$ cat src/rtl/rob_pkg.sv
// Shared types and constants for the multi-port reorder buffer.
package rob_pkg;

  localparam int unsigned ROB_DATA_W     = 16;
  localparam int unsigned ROB_REG_ADDR_W = 3;
  localparam int unsigned ROB_PC_W       = 16;
  localparam int unsigned ROB_EXC_W      = 2;

  localparam logic [ROB_EXC_W-1:0] EXC_NONE = '0;

  localparam logic ST_RUN   = 1'b0;
  localparam logic ST_FLUSH = 1'b1;

  typedef struct packed {
    logic                      alloc;
    logic                      done;
    logic                      we;
    logic [ROB_REG_ADDR_W-1:0] dest;
    logic [ROB_DATA_W-1:0]     data;
    logic [ROB_PC_W-1:0]       pc;
    logic [ROB_EXC_W-1:0]      exc;
  } rob_entry_t;

endpackage

$ cat src/rtl/rob_wb_arbiter.sv
// Per-slot selection of the write-back port; the lowest port index wins a tie.
module rob_wb_arbiter #(
  parameter int unsigned NUM_WB      = 2,
  parameter int unsigned NUM_ENTRIES = 8,
  parameter int unsigned LOG_ENTRIES = 3,
  parameter int unsigned PORT_W      = 1
) (
  input  logic [NUM_WB-1:0]                  wb_valid,
  input  logic [NUM_WB*LOG_ENTRIES-1:0]      wb_ticket,
  output logic [NUM_ENTRIES-1:0]             sel_valid,
  output logic [NUM_ENTRIES-1:0][PORT_W-1:0] sel_port
);

  // Scan from the highest port down so the lowest matching port is written last.
  always_comb begin
    sel_valid = '0;
    sel_port  = '0;
    for (int s = 0; s < NUM_ENTRIES; s++) begin
      for (int i = NUM_WB - 1; i >= 0; i--) begin
        if (wb_valid[i] && (wb_ticket[i*LOG_ENTRIES +: LOG_ENTRIES] == LOG_ENTRIES'(s))) begin
          sel_valid[s] = 1'b1;
          sel_port[s]  = PORT_W'(i);
        end
      end
    end
  end

endmodule

$ cat src/rtl/rob_multiport.sv
// Reorder buffer with NUM_WB write-back ports, in-order single retire,
// precise exception flush and two ticket-indexed bypass read ports.
module rob_multiport import rob_pkg::*; #(
  parameter int unsigned DATA_W      = ROB_DATA_W,
  parameter int unsigned REG_ADDR_W  = ROB_REG_ADDR_W,
  parameter int unsigned PC_W        = ROB_PC_W,
  parameter int unsigned EXC_W       = ROB_EXC_W,
  parameter int unsigned NUM_ENTRIES = 8,
  parameter int unsigned LOG_ENTRIES = 3,
  parameter int unsigned NUM_WB      = 2
) (
  input  logic                         clk,
  input  logic                         reset,
  input  logic                         alloc_valid,
  output logic                         alloc_ready,
  output logic [LOG_ENTRIES-1:0]       alloc_ticket,
  input  logic [NUM_WB-1:0]            wb_valid,
  input  logic [NUM_WB*LOG_ENTRIES-1:0] wb_ticket,
  input  logic [NUM_WB*DATA_W-1:0]     wb_data,
  input  logic [NUM_WB*REG_ADDR_W-1:0] wb_dest,
  input  logic [NUM_WB-1:0]            wb_we,
  input  logic [NUM_WB*PC_W-1:0]       wb_pc,
  input  logic [NUM_WB*EXC_W-1:0]      wb_exc,
  input  logic [LOG_ENTRIES-1:0]       rd_ticket_a,
  input  logic [LOG_ENTRIES-1:0]       rd_ticket_b,
  output logic                         rd_ready_a,
  output logic                         rd_ready_b,
  output logic [DATA_W-1:0]            rd_data_a,
  output logic [DATA_W-1:0]            rd_data_b,
  output logic                         commit_valid,
  output logic                         commit_we,
  output logic [REG_ADDR_W-1:0]        commit_dest,
  output logic [DATA_W-1:0]            commit_data,
  output logic                         exc_valid,
  output logic [PC_W-1:0]              exc_pc,
  output logic [EXC_W-1:0]             exc_vector,
  output logic                         flush,
  output logic                         empty,
  output logic                         full,
  output logic [LOG_ENTRIES:0]         count
);

  localparam int unsigned PORT_W = (NUM_WB > 1) ? $clog2(NUM_WB) : 1;
  localparam int unsigned CNT_W  = LOG_ENTRIES + 1;

  rob_entry_t                        entries [NUM_ENTRIES];
  rob_entry_t                        head_e;
  logic                              state, state_next;
  logic [LOG_ENTRIES-1:0]            head, tail;
  logic                              alloc_fire, retire, exc_take;
  logic [NUM_ENTRIES-1:0]            sel_valid;
  logic [NUM_ENTRIES-1:0][PORT_W-1:0] sel_port;

  logic                  port_we   [NUM_WB];
  logic [REG_ADDR_W-1:0] port_dest [NUM_WB];
  logic [DATA_W-1:0]     port_data [NUM_WB];
  logic [PC_W-1:0]       port_pc   [NUM_WB];
  logic [EXC_W-1:0]      port_exc  [NUM_WB];

  // Unpack the flattened write-back buses into per-port fields.
  always_comb begin
    for (int i = 0; i < NUM_WB; i++) begin
      port_we[i]   = wb_we[i];
      port_dest[i] = wb_dest[i*REG_ADDR_W +: REG_ADDR_W];
      port_data[i] = wb_data[i*DATA_W +: DATA_W];
      port_pc[i]   = wb_pc[i*PC_W +: PC_W];
      port_exc[i]  = wb_exc[i*EXC_W +: EXC_W];
    end
  end

  rob_wb_arbiter #(
    .NUM_WB      (NUM_WB),
    .NUM_ENTRIES (NUM_ENTRIES),
    .LOG_ENTRIES (LOG_ENTRIES),
    .PORT_W      (PORT_W)
  ) u_arb (
    .wb_valid  (wb_valid),
    .wb_ticket (wb_ticket),
    .sel_valid (sel_valid),
    .sel_port  (sel_port)
  );

  assign head_e       = entries[head];
  assign full         = (count == CNT_W'(NUM_ENTRIES));
  assign empty        = (count == '0);
  assign alloc_ready  = (state == ST_RUN) && !full;
  assign alloc_fire   = alloc_valid && alloc_ready;
  assign alloc_ticket = tail;
  assign retire       = (state == ST_RUN) && head_e.alloc && head_e.done && (head_e.exc == EXC_NONE);
  assign exc_take     = (state == ST_RUN) && head_e.alloc && head_e.done && (head_e.exc != EXC_NONE);

  assign rd_ready_a = entries[rd_ticket_a].alloc && entries[rd_ticket_a].done;
  assign rd_ready_b = entries[rd_ticket_b].alloc && entries[rd_ticket_b].done;
  assign rd_data_a  = entries[rd_ticket_a].data;
  assign rd_data_b  = entries[rd_ticket_b].data;

  always_ff @(posedge clk or posedge reset) begin
    if (reset) state <= ST_RUN;
    else       state <= state_next;
  end

  // FLUSH is a single dead cycle after an exception retires.
  always_comb begin
    state_next = state;
    case (state)
      ST_RUN:   if (exc_take) state_next = ST_FLUSH;
      ST_FLUSH: state_next = ST_RUN;
      default:  state_next = ST_RUN;
    endcase
  end

  // Entry storage: write-back first, then alloc and retire override their slots.
  always_ff @(posedge clk or posedge reset) begin
    if (reset) begin
      for (int s = 0; s < NUM_ENTRIES; s++) entries[s] <= '0;
    end else if (exc_take) begin
      for (int s = 0; s < NUM_ENTRIES; s++) begin
        entries[s].alloc <= 1'b0;
        entries[s].done  <= 1'b0;
      end
    end else begin
      for (int s = 0; s < NUM_ENTRIES; s++) begin
        if ((state == ST_RUN) && sel_valid[s] && entries[s].alloc &&
            !(alloc_fire && (tail == LOG_ENTRIES'(s)))) begin
          entries[s].done <= 1'b1;
          entries[s].we   <= port_we[sel_port[s]];
          entries[s].dest <= port_dest[sel_port[s]];
          entries[s].data <= port_data[sel_port[s]];
          entries[s].pc   <= port_pc[sel_port[s]];
          entries[s].exc  <= port_exc[sel_port[s]];
        end
      end
      if (alloc_fire) begin
        entries[tail].alloc <= 1'b1;
        entries[tail].done  <= 1'b0;
      end
      if (retire) begin
        entries[head].alloc <= 1'b0;
        entries[head].done  <= 1'b0;
      end
    end
  end

  always_ff @(posedge clk or posedge reset) begin
    if (reset) begin
      head  <= '0;
      tail  <= '0;
      count <= '0;
    end else if (exc_take) begin
      head  <= '0;
      tail  <= '0;
      count <= '0;
    end else begin
      if (alloc_fire) tail <= tail + LOG_ENTRIES'(1);
      if (retire)     head <= head + LOG_ENTRIES'(1);
      case ({alloc_fire, retire})
        2'b10:   count <= count + CNT_W'(1);
        2'b01:   count <= count - CNT_W'(1);
        default: count <= count;
      endcase
    end
  end

  // Registered retire and exception reporting.
  always_ff @(posedge clk or posedge reset) begin
    if (reset) begin
      commit_valid <= 1'b0;
      commit_we    <= 1'b0;
      commit_dest  <= '0;
      commit_data  <= '0;
      exc_valid    <= 1'b0;
      flush        <= 1'b0;
      exc_pc       <= '0;
      exc_vector   <= '0;
    end else begin
      commit_valid <= retire;
      commit_we    <= retire && head_e.we;
      if (retire) begin
        commit_dest <= head_e.dest;
        commit_data <= head_e.data;
      end
      exc_valid <= exc_take;
      flush     <= exc_take;
      if (exc_take) begin
        exc_pc     <= head_e.pc;
        exc_vector <= head_e.exc;
      end
    end
  end

endmodule
$ cat config.mk
export PLATFORM = ihp-sg13g2
export DESIGN_NAME = rob_multiport
export DESIGN_NICKNAME = d
export VERILOG_FILES = /design/src/rtl/rob_pkg.sv /design/src/rtl/rob_wb_arbiter.sv /design/src/rtl/rob_multiport.sv
export SDC_FILE = /design/constraint.sdc
export NUM_CORES = 1
export LEC_CHECK = 0
export BUFFER_PORTS_ARGS = -buffer_cell sg13g2_buf_4
export CORE_AREA = 18 18 307 310
export CTS_CLUSTER_SIZE = 7
export DETAILED_ROUTE_END_ITERATION = 7
export DIE_AREA = 0 0 325 328
export PLACE_DENSITY = 0.69
export SLEW_MARGIN = 20
export SYNTH_ARGS = -nofsm -noshare
export SYNTH_HDL_FRONTEND = slang
export SYNTH_SLANG_ARGS = --single-unit
$ cat constraint.sdc
create_clock -name clk -period 10.67 [get_ports clk]
set_clock_uncertainty 0.2 [all_clocks]
set_input_delay 2.6675 -clock clk [delete_from_list [all_inputs] [get_ports clk]]
set_output_delay 2.6675 -clock clk [all_outputs]
set_load 0.02 [all_outputs]
# Word-level counts from Yosys, hierarchy flattened
# Index checks and enable logic that the tools add are counted.
# Widths: inputs -> output; s select.
word_totals:
  reg_bits: 371
  inputBits: 93
  out_inout_bits: 85
  word_cells: 399
classes:
  addsub: 4
  n_lt_le_gt_ge: 14
  eq_ne: 24
  muxes: 200
  bitwise: 13
  n_reduce_logical: 77
op_table:
  columns: ["op", "count"]
  rows:
  - ["$bwmux 320", 4]
  - ["$mux 320", 3]
  - ["$mux 16", 48]
  - ["$mux 39", 18]
  - ["$demux 40 s3", 4]
  - ["$bmux 40 s3", 3]
  - ["$mux 40", 8]
  - ["$mux 3", 28]
  - ["$mux 2", 32]
  - ["$logic_and 1x1->1", 59]
  - ["$mux 1", 49]
  - ["$eq 3x3->1 const B", 12]
  - ["$eq 3x2->1 const B", 6]
  - ["$ge 2x2->1 const B", 8]
  - ["$ge 4x4->1 const B", 4]
  - ["$not 1->2", 8]
  - ["$not 3->4", 4]
  - ["$eq 3x1->1 const B", 3]
  - ["$logic_not 1->1", 9]
  - ["$logic_not 3->1", 3]
  - ["$lt 4x1->1 const B", 2]
  - ["$pmux 4 s2", 1]
  - ["$add 3x1->3 const B", 2]
  - ["$reduce_bool 2->1", 3]
  - ["11 further kinds", 11]

# Depth between registers and ports, before layout
logic_depth:
  ltp_word: 18
  ltp_mapped: 13
  depth_no_buf: 7

# By module
# A second synthesis with hierarchy kept.
unflattened:
  hier_cells: 1830
  hier_area_um2: 41349.1
modules_own_cells:
  columns: ["mod", "n_inst", "cells_per_inst", "area_per_inst_um2", "seq_area_each_um2"]
  rows:
  - ["rob_multiport", 1, 1788, 40989.9, 18125.9]
  - ["rob_wb_arbiter", 1, 42, 359.2, 0.0]

# Worst setup path after synthesis
# Ideal clock, no wire load.
synth_timing:
  path_type: "input port to output port"
  startpoint: "in rd_ticket_a[0]"
  endpoint: "out rd_ready_a"
  arrival_ns: 3.712
  slack_ns: 4.091
  cell_stages: 4
  cell_sequence: "buf_1 buf_1 mux4_1 o21ai_1"
synth_via:
  elab_chain_len: 5
synth_rtl:
  columns: ["element", "line", "source"]
  rows:
  - ["start: declaration", "rob_multiport.sv:24", "input logic [LOG_ENTRIES-1:0] rd_ticket_a,"]
  - ["$not 3->4 (implied by the code)", "rob_multiport.sv:92", "assign rd_ready_a = entries[rd_ticket_a].alloc && entries[rd_ticket_a].done;"]
  - ["$bmux 40 s3", "rob_multiport.sv:92", null]
  - ["$mux 40 (2 in series)", null, null]
  - ["$logic_and 1x1->1", "rob_multiport.sv:92", null]
  - ["end: declaration", "rob_multiport.sv:26", "output logic rd_ready_a,"]
# No other way between the ends. The select of a mux whose other input is x is not followed.

# Worst setup path after layout
layout_timing:
  startpoint: "in rd_ticket_b[0]"
  endpoint: "out rd_data_b[10]"
layout_via:
  elab_chain_len: 4
layout_rtl:
  columns: ["element", "line", "source"]
  rows:
  - ["start: declaration", "rob_multiport.sv:25", "input logic [LOG_ENTRIES-1:0] rd_ticket_b,"]
  - ["$not 3->4 (implied by the code)", "rob_multiport.sv:95", "assign rd_data_b = entries[rd_ticket_b].data;"]
  - ["$bmux 40 s3", "rob_multiport.sv:95", null]
  - ["$mux 40 (implied by the code) (2 in series)", "rob_multiport.sv:95", null]
  - ["end: declaration", "rob_multiport.sv:29", "output logic [DATA_W-1:0] rd_data_b,"]
# No other way between the ends. The select of a mux whose other input is x is not followed.

==> run metrics <==
run status complete, no violations; Site Rows 77; Reg-to-Reg End entries[170]; Synth Instances 1787; CP startpoint rd_ticket_b[0]; Slowest-stage cell, CP buf_1; Pwr Total 6390 uW; wl on Metal2 46.4 mm; post-detailed-route count of antenna-violating nets 0; clk root buf buf_16; cell mode on critical path buf_1; I/O pin total between 150 and 200; Initial Util 49.3%; largest net degree at the start of global routing 9; number of buffers created by CTS between 60 and 70; synthesized area roughly 41000 um^2; Setup-failing EPs final 0; max cap viols 0; WL/cell 45.7 um; GRT Total Usage between 10 and 15%; Die H 328 um; Mapped Nets about 1900; CTS tree done; CTS Sinks 370; synth unique cells 31; Worst-Margin Slew 728 ps; Fin. Hold Viols 0; Synth area leaders dfrbpq_1, mux2_1, mux4_1; most frequent cell after synthesis mux2_1; Primary FF master, synth dfrbpq_1; hpwl dp 68.8 mm; power per cell area about 140 nW/um^2; hold path depth 2; commonest cells in the netlist mux2_1, dfrbpq_1, buf_1; worst relative slew slack approximately 71%; #FFs+latches synth 370; type of the worst setup path in2out; RSZ-0062 raised after global routing false; maximum clock frequency 140 MHz; Critical Path AT about 4300 ps; Hold EP commit_data[15]; WP data required roughly 8000 ps; Critical Path Sink Type output pin; leakage power 2.78 uW; Metal4 routed WL 2.53 mm; clock buffer depth 3; fin crit share approximately 67%; Placed Instance Area 42600 um^2; area leader, netlist dfrbpq_1; die area roughly 110000 um^2; max-fanout violation count 0; IO buf count 177; Peak VDD IR 2.00 mV; Resize count post-CTS 0; post-route DRC violation count 0; crit path time final a little over 7000 ps; drt first-iter violations 871; post-synth top area share about 44%; Total Wirelength a little over 90 mm; Worst path max stage delay ~360 ps; post-CTS setup buffer count 0; Overflow after GRT 0; Final Cell Area between 40000 and 50000 um^2; Placer Congestion 0.509; r2r worst-path depth 11; uppermost layer routed Metal5; Ys Warns 1; setup TNS 0 ps; slack of the worst reg-to-reg path 7360 ps; hold path start commit_data[15]; Hold-fix buffers, CTS 0; Pre-Repair DR Iteration Count 5; sequential area share after synthesis between 40% and 50%; ANT cells 0; detailed-route via count 15200; Layout Nets around 2100; n_taps 0; Syn Area/Cell between 20 and 25 um^2; share of cells above drive strength 1 12.3%; later-pin clock latency in the skew report just under 300 ps; r2r startpoint head[2]; Setup crit start kind primary input; initial antenna violation count 0; Buf/Inv on CP 5; Core Region around 84000 um^2; CP cell instances buf_4, buf_1, buf_1, buf_1, mux4_1, mux2_1, buf_4; kind of cell adding the most delay to the critical path buffers and inverters; HP Class reg2reg; Metal3 Wirelength 43.0 mm; vias in the first global route 16200; first-pass GRT wire length ~140 mm; Die X between 300 and 400 um; Max Transition Viols Final 0; Area Growth Syn to Fin 10.2%; Filler cells ~4200; H-tree depth 3; CTS clk-pin slew, worst paths ~20 ps; vias per cell around 7.6; crit path max fanout 8
[cell usage in the layout, fill, tap and decap left out]
master    instances
buf_16           65
nand2_2           1
inv_2             2
o21ai_1          54
xor2_1            2
buf_4           177
nor2_1           31
nand4_1           2
nor3_1           10
mux2_1          666
xnor2_1           2
nand3b_1          2
nor2b_2           1
buf_1           225
dfrbpq_1        370
a22oi_1          25
a221oi_1         14
nand2_1          58
a21o_1           12
a21oi_2           1
mux4_1          125
or2_1             3
nor3_2            1
nand2b_1          2
and2_1           18
inv_1            20
nand3_1          21
nor2b_1          40
a21oi_1          63
[cell families after synthesis]
group	count (synthesis)	share of synthesized area, %
muxes	791	40.7
xor gates and xnor gates	4	0.140
and+or+nand+nor	190	3.83
DFF	370	43.8
buffers and inverters	263	7.37
AOI/OAI and AO/OA	169	4.12
[final cells by class]
class	count	area (um^2)	area share [%]
Clock inverter	1	5.44	0.0119
Inverter	21	118	0.259
Clock buffer	65	2950	6.47
Multi-Input combinational cell	1154	20200	44.3
Sequential cell	370	18100	39.8
Timing Repair Buffer	402	4200	9.22
[routing by layer]
metal | track usage, % | vias up
Metal1 | - | 7419
Metal2 | 26.4 | 7465
Metal3 | 18.4 | 356
Metal4 | 0.297 | 6
Metal5 | 0 | -
[state kept, by name, summed over array words and instances, names as in the netlist]
| name | count |
|---|---|
| exc_vector | 2 |
| count | 4 |
| exc_pc | 16 |
| commit_valid | 1 |
| commit_dest | 3 |
| flush | 1 |
| commit_we | 1 |
| alloc_ticket | 3 |
| head | 3 |
| commit_data | 16 |
| entries | 320 |
[worst max-delay path by stage]
| stage | cells after the start | slack, ps | to |
|---|---|---|---|
| 2_1_floorplan | 1 | 1370 | alloc_ticket[0] |
| 3_3_place_gp | 7 | 3570 | rd_data_a[1] |
| 3_5_place_dp | 7 | 3530 | rd_data_b[10] |
| 4_1_cts | 7 | 3530 | rd_data_b[10] |
| 5_1_grt | 7 | 3430 | rd_data_b[10] |
| 6_report | 7 | 3530 | rd_data_b[10] |
[stage by stage]
| stage | setup slack, ps | cells | utilization, % | hold slack, ps |
|---|---|---|---|---|
| 6_report | 3530 | 2013 | 54.3 | 84.3 |
| 5_1_grt | 3430 | 2013 | 54.3 | 103 |
| 4_1_cts | 3530 | 2013 | 54.3 | 86.5 |
| 3_5_place_dp | 3530 | 1947 | 50.8 | 79.5 |
| 3_3_place_gp | 3570 | 1947 | 50.8 | 73.7 |
| 2_1_floorplan | 1370 | 1787 | - | 76.3 |
[where the power goes]
part	internal, uW	total, uW	switching [uW]
clock network	884	1330	444
logic	1080	1890	813
registers	2810	3170	368
[tightest hold or removal path: stages (launching register included)]
cell and delay (ps):
dfrbpq_1 170, nand2_1 40, o21ai_1 40
(Power assumes the default switching activity.)
